`src/rtl/disp_pkg.sv`:
```
// Shared constants for the seven-segment display path: digit count,
// active-low hex font and the all-off patterns for anodes and segments.
package disp_pkg;

  localparam int NUM_DIGITS = 8;

  localparam logic [6:0] SEG_OFF = 7'h7F;
  localparam logic [7:0] AN_OFF  = 8'hFF;

  // Active-low gfedcba patterns, indexed by nibble value 0..F.
  localparam logic [6:0] SEG_HEX [16] = '{
    7'h40, 7'h79, 7'h24, 7'h30, 7'h19, 7'h12, 7'h02, 7'h78,
    7'h00, 7'h10, 7'h08, 7'h03, 7'h46, 7'h21, 7'h06, 7'h0E
  };

endpackage

```
`src/rtl/hex7seg.sv`:
```
// Combinational nibble to active-low seven-segment pattern lookup.
module hex7seg
  import disp_pkg::*;
(
  input  logic [3:0] nibble,
  output logic [6:0] seg
);

  assign seg = SEG_HEX[nibble];

endmodule

```
`src/rtl/seg7_scan_driver.sv`:
```
// Eight-digit multiplexed hex display driver: per-frame snapshot of the
// input word, anti-ghost blank gap per digit slot and leading-zero blanking.
module seg7_scan_driver
  import disp_pkg::*;
#(
  parameter int REFRESH_DIV = 100000,
  parameter int BLANK_CYC   = 16
) (
  input  logic        clk,
  input  logic        rst,
  input  logic [31:0] data_reg,
  input  logic        lz_en,
  input  logic [7:0]  dp_mask,
  output logic [7:0]  an,
  output logic [6:0]  seg,
  output logic        dp,
  output logic        frame_tick
);

  localparam int PW = $clog2(REFRESH_DIV);

  logic [PW-1:0] pcnt;
  logic [2:0]    didx;
  logic [31:0]   snap_data;
  logic          snap_lz;
  logic [7:0]    snap_dp;
  logic          load_pend;

  logic          slot_end;
  logic          snap_load;
  logic [3:0]    cur_nib;
  logic [6:0]    cur_seg;
  logic [7:0]    lz_blank;
  logic          zero_run;

  assign slot_end  = (pcnt == PW'(REFRESH_DIV - 1));
  // Snapshot at the frame boundary, or once right after reset so the
  // first frame already shows live data.
  assign snap_load = load_pend | (slot_end & (didx == 3'd7));
  assign cur_nib   = snap_data[{didx, 2'b00} +: 4];

  hex7seg u_hex7seg (
    .nibble (cur_nib),
    .seg    (cur_seg)
  );

  // Digit k blanks when every nibble from the top down to k is zero;
  // digit 0 is excluded so an all-zero word still reads "0".
  always_comb begin
    lz_blank = '0;
    zero_run = 1'b1;
    for (int k = NUM_DIGITS - 1; k >= 1; k--) begin
      zero_run    = zero_run & (snap_data[4*k +: 4] == 4'h0);
      lz_blank[k] = snap_lz & zero_run;
    end
  end

  always_ff @(posedge clk) begin
    if (rst) begin
      pcnt       <= '0;
      didx       <= '0;
      snap_data  <= '0;
      snap_lz    <= 1'b0;
      snap_dp    <= '0;
      load_pend  <= 1'b1;
      an         <= AN_OFF;
      seg        <= SEG_OFF;
      dp         <= 1'b1;
      frame_tick <= 1'b0;
    end else begin
      pcnt <= slot_end ? '0 : pcnt + 1'b1;
      if (slot_end) begin
        didx <= didx + 3'd1;
      end
      if (snap_load) begin
        snap_data <= data_reg;
        snap_lz   <= lz_en;
        snap_dp   <= dp_mask;
        load_pend <= 1'b0;
      end
      frame_tick <= snap_load;
      // seg/dp switch to the new digit in the same cycle the anodes go dark,
      // so the pattern is stable for the whole lit part of the slot.
      an  <= (pcnt < PW'(BLANK_CYC)) ? AN_OFF : ~(8'd1 << didx);
      seg <= lz_blank[didx] ? SEG_OFF : cur_seg;
      dp  <= ~snap_dp[didx];
    end
  end

endmodule

```
`config.mk`:
```
export PLATFORM = ihp-sg13g2
export DESIGN_NAME = seg7_scan_driver
export DESIGN_NICKNAME = d
export VERILOG_FILES = /design/src/rtl/disp_pkg.sv /design/src/rtl/hex7seg.sv /design/src/rtl/seg7_scan_driver.sv
export SDC_FILE = /design/constraint.sdc
export NUM_CORES = 1
export LEC_CHECK = 0
export CORE_ASPECT_RATIO = 1.25
export CORE_MARGIN = 30
export CORE_UTILIZATION = 56
export DETAILED_ROUTE_END_ITERATION = 16
export DONT_BUFFER_PORTS = 1
export PLACE_DENSITY = 0.86
export SYNTH_ARGS = -nofsm -noshare
export SYNTH_HDL_FRONTEND = slang
export SYNTH_SLANG_ARGS = --single-unit
```
`constraint.sdc`:
```
create_clock -name clk -period 1.4 [get_ports clk]
set_input_delay 0.07 -clock clk [delete_from_list [all_inputs] [get_ports clk]]
set_output_delay 0.07 -clock clk [all_outputs]
set_load 0.005 [all_outputs]
```
# ---- Yosys cells after proc, flatten, opt, wreduce, memory -nomap -nowiden
# Memories as Yosys holds them, arrays and structs flattened. A register that Yosys moved wholly into a read port is not among the register bits.
# Cells that the tools add are included.
dict set report op_classes {
  n_eq_ne 2
  reduce_logical 10
  bitwise 18
  muxes 4
  shifts 2
  add_sub_neg 2
  order_cmp 2
}
# operator n
set ops {}
lappend ops {{$shiftx A32 B6 Y4} 1}
lappend ops {{$logic_not A4 Y1} 7}
lappend ops {{$add A17 B1 Y17 const B} 1}
lappend ops {{$eq A17 B17 Y1 const B} 1}
lappend ops {{$lt A17 B5 Y1 const B} 1}
lappend ops {{$and A1 B1 Y1} 14}
lappend ops {{$not A8 Y8} 1}
lappend ops {{$shl A1 B3 Y8 const A} 1}
lappend ops {{$bmux W1 S3} 2}
lappend ops {{$reduce_or A2 Y1} 3}
lappend ops {{$not A4 Y5} 1}
lappend ops {{$lt A3 B4 Y1 const B} 1}
lappend ops {{$add A3 B1 Y3 const B} 1}
lappend ops {{$eq A3 B3 Y1 const B} 1}
lappend ops {{$mux W1} 2}
lappend ops {{$not A1 Y1} 1}
lappend ops {{$or A1 B1 Y1} 1}
dict set report word_totals {
  inputBits 43
  word_cells 50
  mem_bits_ro 112
  n_memories 1
  output_inout_bits 17
  regBits 72
}
# name depth word_bits read_ports rd_ports_with_merged_regs write_ports line_no
set mem_list {}
lappend mem_list {{(name not given)} 16 7 1 1 0 hex7seg.sv:9} ;# assign seg = SEG_HEX[nibble];

# ---- Logic depth before layout (Yosys ltp)
# Gate-level depths: netlist (run 1).
dict set report logic_depth {
  depth_word 11
  ltp_mapped 8
  depth_no_buf 6
}

# ---- Modules after synthesis
# A second synthesis (run 1) with hierarchy kept.
dict set report hier_totals {
  hier_cells 403
  hier_area_um2 7146.8
}
# mod n_inst area_each_um2 seq_area_each_um2 cells_per_inst
set modules_own_cells {}
lappend modules_own_cells {seg7_scan_driver 1 6704.2 3870.1 364}
lappend modules_own_cells {hex7seg 1 442.6 0.0 39}

# ---- Least setup slack after synthesis (run 1)
# Ideal clock, no wire load.
dict set report synth_path {
  kind {register -> register}
  from {register pcnt[0]}
  to {register snap_data[10]}
  required_time_ns 1.272
  t_arrival_ns 1.200
  synth_period_minus_slack_ns 1.329
  slack_ns 0.071
  n_path_buf 2
  setup_time_ns 0.128
  path_stages_with_launch 9
  cell_sequence {dfrbpq_1 -> and4_2 -> nand2_2 -> nor4_2 -> a21o_1 -> buf_8 -> buf_16 -> nand2_2 -> a21oi_2}
}
dict set report synth_via {
  elab_chain_len 3
}
# item line_no
set synth_lines {}
lappend synth_lines {{start, declared} seg7_scan_driver.sv:22} ;# logic [PW-1:0] pcnt;
lappend synth_lines {{start signal, assigned} seg7_scan_driver.sv:71} ;# pcnt <= slot_end ? '0 : pcnt + 1'b1;
lappend synth_lines {{$eq A17 B17 Y1} seg7_scan_driver.sv:36} ;# assign slot_end = (pcnt == PW'(REFRESH_DIV - 1));
lappend synth_lines {{$and A1 B1 Y1} seg7_scan_driver.sv:39} ;# assign snap_load = load_pend | (slot_end & (didx == 3'd7));
lappend synth_lines {{$or A1 B1 Y1} seg7_scan_driver.sv:39}
lappend synth_lines {{end signal, assigned} seg7_scan_driver.sv:76} ;# snap_data <= data_reg;
lappend synth_lines {{end, declared} seg7_scan_driver.sv:24} ;# logic [31:0] snap_data;
# No other way between the ends.
# A chain may end at the register's enable or synchronous reset.

# ---- Final worst setup path (run 1)
dict set report layout_path {
  from {register pcnt[13]}
  to {register snap_data[27]}
}
# The elaborated chain is that of the path after synthesis.

==> results.md, run 1 <==
- Horiz. Die Dim: 163.4 µm
- CP Data Required Time: ~1.6 ns
- DPL Wire Length: 9803 µm
- Top cells by area, synth: dfrbpq_1 52%, a21oi_2 7.9%, nand2_2 6.0%, nand2_1 5.5%, mux4_1 5.1%
- Metal3 WL: 5275 µm
- I/O pins: 60
- Synth Instances: 383
- Final hold violations: 0
- Htree depth: 4
- Register area share after synthesis: 51.70%
- Pins over their fanout limit: 2
- Routed WL: 13750 µm
- Drt first pass iters: 4
- RSZ-0062 raised after global routing: true
- Fmax: between 700 and 800 MHz
- PD cells: between 500 and 600 nW/µm²
- Biggest area consumer among synthesized cells: dfrbpq_1
- Starting Density: between 50 and 60%
- Vias in the first global route: 3080
- Fill cells: 550
- N_taps: 0
- Failing checks: fanout limit
- Clock Skews: roughly 0.0055 ns
- Fin crit period: about 1.4 ns
- Gr ovfl total: 0
- Post-route DRC: 0
- Initial detailed-routing violation count: about 150
- WL Metal4: roughly 600 µm
- Final instance area: 9308 µm²
- Avg WL per Cell: around 25 µm
- Avg Cell Area, Syn: slightly below 20 µm²
- WP buf/inv: 3
- Slew HR: roughly 90%
- GR Util All Layers: 6.091%
- Final Cycle Share: 98.95%
- Maxcap violations: 0
- Die H: 189.3 µm
- Ys Warns: 1
- Yosys cell types: 36
- Clock Tree Buf Depth: 2
- Area grow syn2layout: 24.33%
- Worst-Skew Late Latency: 0.33 ns
- Metal2 Wirelength: between 7000 and 8000 µm
- Hold WC Path Type: input port to register
- Post-route ant nets: 0
- Hold slack final: 0.1581 ns
- Critical path cell sequence: nor4_1 > nand2_1 > nor4_2 > buf_2 > a21oi_2 > buf_1 > buf_2 > nand2_1 > a21oi_2
- DR vias: between 3k and 4k
- CP delay by family, top: simple AND/OR/NAND/NOR gates
- Share of the synthesized area in the top cell type: 51.70%
- Placed cell areas: 7927 µm²
- Slew @ Worst Pin: 0.2542 ns
- Initial antenna violation count: 0
- Commonest non-fill, non-tap cells in the layout: 79 x tiehi, 77 x dfrbpq_1, 57 x nand2_1, 51 x dlygate4sd3_1
- Area occupied by multi-input gates: between 3000 and 4000 µm²
- Sequential standard cell area: 3874 µm²
- Final Net Count: 584
- Proportion of layout cells with a drive suffix above 1: roughly a quarter
- CP endpoint kind: register
- Core Area: 13200 µm²
- Diodes inserted: 0
- Critical-path maximum fanout: 5
- Max incr delay on CP: between 0.2 and 0.25 ns
- Startpoint Class: register
- Crit path kind: register to register
- Seq cells post-synth: roughly 80
- Placer congestion estimate: 0.5230
- Die footprint: about 31000 µm²
- Final setup viols: 0
- DR vias/cell: 5.750
- Commonest non-fill, non-tap cell in the layout: tiehi
- Inserted Clock Buffers: 17
- Mapped cell area: 7486 µm²
- Rows: 34
- Pleak: 0.3193 µW
- Clock slew seen by the registers of the worst setup and hold paths: 0.03 ns
- Maximum vdd drop: about 6.3 mV
- Sink Count: 79
- Port Buf Inserts: 0
- Fin util: 70.51%
- CP max stage cell: dfrbpq_1
- Critical path arrival: 1.60 ns
- Pins Over Slew Limit: 0
- First-pass GRT wire length: 21030 µm
- Largest net degree at the start of global routing: 54
- Root Buffer: buf_4
- CTS tree: built
- Status: finished, violations left
## kinds of logic after synthesis
group,Yosys count,synth area share [%]
xor gates and xnor gates,19,3.684
AOI/OAI and AO/OA,57,10.08
buffers and inverters,30,6.253
muxes,15,6.302
DFF,79,51.70
other,1,0.09695
and+or+nand+nor,182,21.89
## cell usage after synthesis, drive strengths merged
cell type / n
nor2: 30
xor2: 8
mux2: 5
nand3: 16
nor2b: 8
or4: 1
dlygate4sd2: 4
nor3: 4
a221oi: 1
a22oi: 1
a21oi: 45
a21o: 2
inv: 6
or2: 1
tiehi: 1
nand2b: 1
o21ai: 8
and4: 1
nor4: 10
and3: 2
dfrbpq: 79
and2: 5
mux4: 10
buf: 20
xnor2: 11
nand2: 98
nand4: 5
## layer usage
layer	vias to the layer above	global-route usage, %	share of wire, %
Metal4	0	0.2011	4.3
Metal3	96	8.406	38
Metal2	1406	16.62	57
Metal5	-	0	0
Metal1	1603	-	-
## path summary, 6_finish.rpt
check	from	to	slack, ns	cells past startpoint
worst max-delay path	pcnt[13]	snap_data[27]	0.01	9
worst min-delay path	rst	pcnt[4]	0.16	2
worst max register to register	pcnt[13]	snap_data[27]	0.01	9
worst min register to register	snap_dp[3]	snap_dp[3]	0.30	2
## area by class of cell
type / count / area share [%]
sequential: 79 / 41.62
tie: 79 / 6.160
timing repair buffer: 85 / 13.68
multi-input combinational: 273 / 33.90
clock buffer: 17 / 4.211
clock inverter: 1 / 0.05848
inverter: 6 / 0.3704
## timing repair
| action | in CTS | in global routing |
|---|---|---|
| hold buffers | 50 | 2 |
| gates resized for setup | 0 | 17 |
| setup buffers | 0 | 4 |
| endpoints found under the hold margin | 64 | 55 |
| setup endpoints to repair | 0 | 60 |
## metrics by stage
step	worst slack [ns]	total power, µW	cells	setup TNS, ns
6_report	0.01473	4907	540	0
5_1_grt	-0.06856	5059	540	-1.899
4_1_cts	0.01575	4902	534	0
3_5_place_dp	0.04252	3392	466	0
3_3_place_gp	0.07813	3381	466	0
2_1_floorplan	0.07126	3380	461	0
## state kept, by name (all words and copies together), names as in the netlist
signal      count
snap_data      32
pcnt           17
an              8
snap_dp         8
seg             7
didx            3
dp              1
frame_tick      1
load_pend       1
snap_lz         1
## power breakdown
part | switching (µW) | total, µW | internal, µW
clock network | 558 | 1420 | 862
logic | 172 | 340 | 168
registers | 40.3 | 3150 | 3110
Note: power is estimated with default switching activity, not from simulation.
==> run 2: changes to the inputs <==
--- a/config.mk
+++ b/config.mk
@@ -11,6 +11,8 @@
 export DETAILED_ROUTE_END_ITERATION = 16
 export DONT_BUFFER_PORTS = 1
 export PLACE_DENSITY = 0.86
+export SETUP_SLACK_MARGIN = 0.02
 export SYNTH_ARGS = -nofsm -noshare
 export SYNTH_HDL_FRONTEND = slang
+export SYNTH_HIERARCHICAL = 1
 export SYNTH_SLANG_ARGS = --single-unit
==> results.md, run 2 <==
- Critical-path maximum fanout: 8
- Gr ovfl total: 0
- Final std cells w/o fill: 575
- DR vias: 3392
- Startpoint Class: register
- Die footprint: approximately 30000 µm²
- Avg WL per Cell: 25.54 µm
- Top cells by count, synth: 101 x nand2_1, 79 x dfrbpq_1, 46 x a21oi_1
- DPL Wire Length: 10060 µm
- CP Data Required Time: between 1.5 and 2 ns
- I/O pins: 60
- Clock Skews: 0.007603 ns
- Fin crit period: between 1 and 1.5 ns
- Post-route DRC: 0
- WL Metal4: 1226 µm
- Port Buf Inserts: 0
- Maxcap violations: 0
- Final Cycle Share: between 90% and 100%
- Max incr delay on CP: 0.23 ns
- Pleak: around 0.29 µW
- PD cells: 540.0 nW/µm²
- Clock Tree Buf Depth: 2
- Final hold violations: 0
- Top reg by flops: snap_data
- Largest net degree at the start of global routing: 48
- Placed insts: 496
- GR Util All Layers: 6.645%
- Synth Instances: 403
- Routed WL: 14690 µm
- CP max stage cell: and4_2
- Diodes inserted: 0
- Initial detailed-routing violation count: 240
- Final instance area: just over 9000 µm²
- Core Area: 12570 µm²
- Yosys cell types: 32
- Failing checks: fanout limit
- Placed cell areas: around 7800 µm²
- Inserted Clock Buffers: 17
- Initial antenna violation count: 0
- Rows: 33
- Metal3 WL: 5480 µm
- Root Buffer: buf_4
- Horiz. Die Dim: between 150 and 200 µm
- Seq cells post-synth: 79
- Vias in the first global route: between 3k and 4k
- Sink Count: 79
- Post-place setup slack: 0.01573 ns
- Commonest non-fill, non-tap cells in the layout: 101 x nand2_1, 79 x tiehi, 78 x dfrbpq_1, 46 x a21oi_1, 45 x dlygate4sd3_1
- Reg2Reg Setup Slack: 0.08 ns
- Mapped cell area: 7147 µm²
- Slew @ Worst Pin: approximately 0.34 ns
- Post-route ant nets: 0
- Top Registers: snap_data: 32 flops, pcnt: 17 flops
- Biggest area consumer among synthesized cells: dfrbpq_1
- Die H: 186.3 µm
- Final setup viols: 0
- Critical path arrival: 1.52 ns
- Starting Density: approximately 57%
- Maximum vdd drop: approximately 6 mV
- Clock slew seen by the registers of the worst setup and hold paths: ~0.030 ns
- Avg Cell Area, Syn: 17.73 µm²
- Htree depth: 4
- Pins over their fanout limit: 1
- CTS tree: built
- Fmax: 755.7 MHz
- Share of the synthesized area in the top cell type: 54.15%
- Total chip power: about 4900 µW
- Top cells by area, synth: dfrbpq_1 54%, nand2_1 10%, a21oi_1 5.8%, mux4_1 5.3%, nor2_1 2.8%
- Setup WS post-layout: around 0.077 ns
- DR vias/cell: 5.899
- Metal2 Wirelength: 7926 µm
- Pins Over Slew Limit: 0
- Commonest non-fill, non-tap cell in the layout: nand2_1
- Drt first pass iters: 4
- Critical path cell sequence: and4_2 > and4_1 > a21o_2 > buf_1 > nand2_1 > a21oi_1
- Slew HR: 86.35%
- RSZ-0062 raised after global routing: true
- CP endpoint kind: register
- Synth Flop Type: dfrbpq_1
- Ys Warns: 4
- Area grow syn2layout: 26.78%
- Worst-Skew Late Latency: approximately 0.33 ns
- Max reg flops: 32
- Status: finished, violations left
- Placer congestion estimate: 0.5396
- Crit path kind: register to register
- Proportion of layout cells with a drive suffix above 1: 7.304%
- First-pass GRT wire length: between 20000 and 25000 µm
- N_taps: 0
- Register area share after synthesis: 54.15%
- Most common cell in the netlist: nand2_1
- Hold WC Path Type: input port to register
- Final Net Count: 619
## run 2: cell types whose count changed in the layout (fill, tap and decap cells not counted), moves of 4 or more
cell,change
nand2_2,-41
buf_1,+29
nand2_1,+44
nor2b_1,-4
inv_1,+6
a21oi_1,+42
buf_8,-6
and4_1,+4
dlygate4sd3_1,-6
a21oi_2,-41
## run 2: path summary, 6_finish.rpt
kind,endpoint,startpoint,cells after the start
setup / recovery,snap_lz,pcnt[2],6
setup reg to reg,snap_lz,pcnt[2],6
hold / removal,seg[6],rst,3
hold reg to reg,snap_dp[4],snap_dp[4],2
## run 2: cells by family after synthesis
group	Yosys count	synth area share (%)
flops	79	54.15
buf+inv	36	5.027
compound gates	58	7.615
xor+xnor	19	3.859
simple gates	195	22.65
other cells	1	0.1015
mux	15	6.601
## run 2: final cells by class
type	count	area, µm²
clock inverters	1	5.443
tie cells	79	573.4
repair buffers	101	1225
fillers	519	3513
multi-input cells	287	2934
inverters	11	59.88
flip-flops and latches	79	3872
clock buffers	17	391.9
## run 2: per-layer routing
metal	vias to the layer above	track usage, %	part of all wire (%)
Metal2	1518	18.47	54
Metal3	162	9.080	37
Metal4	4	0.2761	8.3
Metal5	-	0	0.36
Metal1	1708	-	-
## run 2: what timing repair did
action / in CTS / in global routing
endpoints found under the setup margin: 1 / 35
setup buffers: 0 / 9
hold buffers: 45 / 0
hold endpoints to repair: 54 / 0
pin swaps: 0 / 1
resized for setup: 1 / 13
## run 2: critical path, delay by kind of cell (launching register included)
kind / cells / cell delay (ns)
buffers and inverters: 1 / 0.19
AND/OR/NAND/NOR: 3 / 0.53
AO/OA/AOI/OAI: 2 / 0.25
flip-flops: 1 / 0.22
## run 2: metrics by stage
| step | setup TNS [ns] | hold slack (ns) | util (%) |
|---|---|---|---|
| after floorplan | 0 | 0.1529 | - |
| after global placement | 0 | 0.1418 | 61.65 |
| after detailed placement | 0 | 0.1423 | 61.65 |
| after CTS | 0 | 0.01734 | 70.66 |
| after global routing | -0.007223 | 0.01783 | 72.06 |
| final | 0 | 0.02851 | 72.06 |
## run 2: power by group
part	internal, µW	switching (µW)	total [µW]
logic	157	162	319
clock network	862	565	1430
registers	3110	41.6	3150
total	4130	768	4890
==> run 3: changes to the inputs <==
--- a/config.mk
+++ b/config.mk
@@ -5,7 +5,6 @@
 export SDC_FILE = /design/constraint.sdc
 export NUM_CORES = 1
 export LEC_CHECK = 0
-export CORE_ASPECT_RATIO = 1.25
 export CORE_MARGIN = 30
 export CORE_UTILIZATION = 56
 export DETAILED_ROUTE_END_ITERATION = 16
==> constraint.sdc (replaced) <==
create_clock -name clk -period 1.1 [get_ports clk]
set_input_delay 0.055 -clock clk [delete_from_list [all_inputs] [get_ports clk]]
set_output_delay 0.055 -clock clk [all_outputs]
set_load 0.005 [all_outputs]
==> results.md, run 3 (synthesized netlist as in run 2, its figures left out) <==
- Vias in the first global route: 4090
- Clock share of power: 31.2%
- Starting Density: 58.05%
- Maxcap violations: 0
- Drt first pass iters: 5
- Pleak: 0.2158 µW
- Crit path kind: register to register
- Final Cycle Share: 134.2%
- Routed WL: between 20000 and 30000 µm
- Diodes inserted: 0
- Final instance area: 11010 µm²
- Area occupied by multi-input gates: 3580 µm²
- Initial detailed-routing violation count: between 600 and 700
- Fmax: 677.4 MHz
- Avg WL per Cell: ~41 µm
- PD cells: 630.5 nW/µm²
- Htree depth: 4
- Initial antenna violation count: 0
- Port Buf Inserts: 0
- Placer congestion estimate: roughly 0.52
- Area grow syn2layout: 54.07%
- Proportion of layout cells with a drive suffix above 1: 36.60%
- DPL Wire Length: between 10000 and 15000 µm
- Rows: 29
- Sequential share of power: ~58%
- Horiz. Die Dim: 173.0 µm
- Die footprint: 29920 µm²
- Maximum vdd drop: 11.49 mV
- Clock slew seen by the registers of the worst setup and hold paths: 0.04 ns
- Critical-path maximum fanout: 7
- DR vias: approximately 4.7k
- Die H: 173.0 µm
- Placed cell areas: 8384 µm²
- GR Util All Layers: around a tenth
- Failing checks: fanout limit, setup timing
- RSZ-0062 raised after global routing: true
- Final hold violations: 0
- Sw power: 1388 µW
- Root Buffer: buf_4
- Fin crit period: 1.476 ns
- Commonest non-fill, non-tap cell in the layout: buf_1
- Slew HR: 87.45%
- Switching share of power: 19.99%
- N_taps: 0
- Commonest non-fill, non-tap cells in the layout: 85 x buf_1, 79 x tiehi, 76 x nand2_2, 67 x dfrbpq_1
- Final setup viols: 71
- CP endpoint kind: register
- CTS tree: built
- Fill cells: 249
- Slew @ Worst Pin: around 0.31 ns
- Post-route ant nets: 0
- Worst-Skew Late Latency: roughly 0.35 ns
- Startpoint Class: register
- Critical path arrival: 1.69 ns
- I/O pins: 60
- Status: finished, violations left
- Sequential standard cell area: roughly 4000 µm²
- Post-route DRC: 0
- Pins over their fanout limit: 2
- First-pass GRT wire length: 32040 µm
- Top reg by flops: snap_data
- CP Data Required Time: 1.31 ns
- Gate power share: 10.9%
- Sink Count: 79
- Top Registers: snap_data: 32 flops, pcnt: 17 flops
- Setup WS post-layout: -0.3763 ns
- Hold WC Path Type: input port to register
- Clock Skews: 0.01136 ns
- Core Area: 12310 µm²
- DR vias/cell: approximately 7.2
- Hold slack final: roughly 0.043 ns
- Clock Tree Buf Depth: 2
- Largest net degree at the start of global routing: just over 50
- P_int: 5555 µW
- Gr ovfl total: 0
- Inserted Clock Buffers: 17
- Pins Over Slew Limit: 0
- Final Net Count: 683
- Max reg flops: 32
-- run 3: cell count changes in the layout (fill, tap and decap cells not counted), moves of 10 or more --
cell	change
a21oi_2	+43
a21oi_1	-43
buf_8	+15
nor2_1	-17
nor2_2	+17
buf_1	+41
buf_2	+10
nand2_2	+76
dfrbpq_1	-11
buf_16	+12
nand2_1	-76
dfrbpq_2	+11
-- run 3: critical path: stages (launching register included) --
cell,delay [ns]
dfrbpq_2,0.22
buf_8,0.10
mux4_1,0.26
mux2_2,0.22
buf_2,0.13
nor2b_2,0.11
nand3_1,0.15
nand3_1,0.07
inv_1,0.04
nand3_1,0.05
-- run 3: power by group through the flow --
stage / sequential (µW) / combinational, µW / clock [µW]
5_1_grt: 4020 / 782 / 2270
3_5_place_dp: 4040 / 325 / 0
2_1_floorplan: 4020 / 251 / 0
4_1_cts: 4000 / 536 / 2040
6_report: 4020 / 755 / 2170
3_3_place_gp: 4030 / 310 / 0
-- run 3: layer usage --
metal	GRT usage, %	part of all wire, %	up-vias	wire length [µm]
Metal5	0	0.26	-	71
Metal4	1.251	18	12	4816
Metal3	12.98	39	592	10470
Metal2	25.62	43	2253	11740
Metal1	-	-	1863	-
-- run 3: metrics by stage --
stage	setup WS, ns	setup TNS, ns	total power, µW	util [%]	instances
after floorplan	-0.1544	-1.217	4274	-	481
after global routing	-0.4115	-19.12	7081	89.43	653
after detailed placement	-0.2786	-10.38	4364	68.10	550
after CTS	-0.1781	-5.639	6583	84.56	628
after global placement	-0.1604	-6.846	4345	68.10	550
final	-0.3763	-15.98	6943	89.43	653
-- run 3: worst paths after layout --
check          endpoint  slack (ns)  cells past startpoint  startpoint
min              seg[4]        0.04                      3         rst
max reg2reg      seg[0]       -0.38                      9     didx[0]
max              seg[0]       -0.38                      9     didx[0]
min reg2reg  snap_dp[3]        0.32                      2  snap_dp[3]
-- run 3: timing repair --
item | CTS | global route
gates resized for setup | 152 | 52
pin swaps | 77 | 47
setup buffers | 13 | 16
endpoints found under the hold margin | 53 | 52
hold buffers | 33 | 11
setup endpoints to repair | 71 | 76
gates cloned | 0 | 0
-- run 3: final cells by class --
cell class / count / share of cell area, %
clock buffers: 31 / 4.482
clock inverters: 1 / 0.04943
inverters: 11 / 0.5602
multi-input cells: 287 / 32.51
flip-flops and latches: 79 / 35.34
tie cells: 79 / 5.207
repair buffers: 165 / 21.85
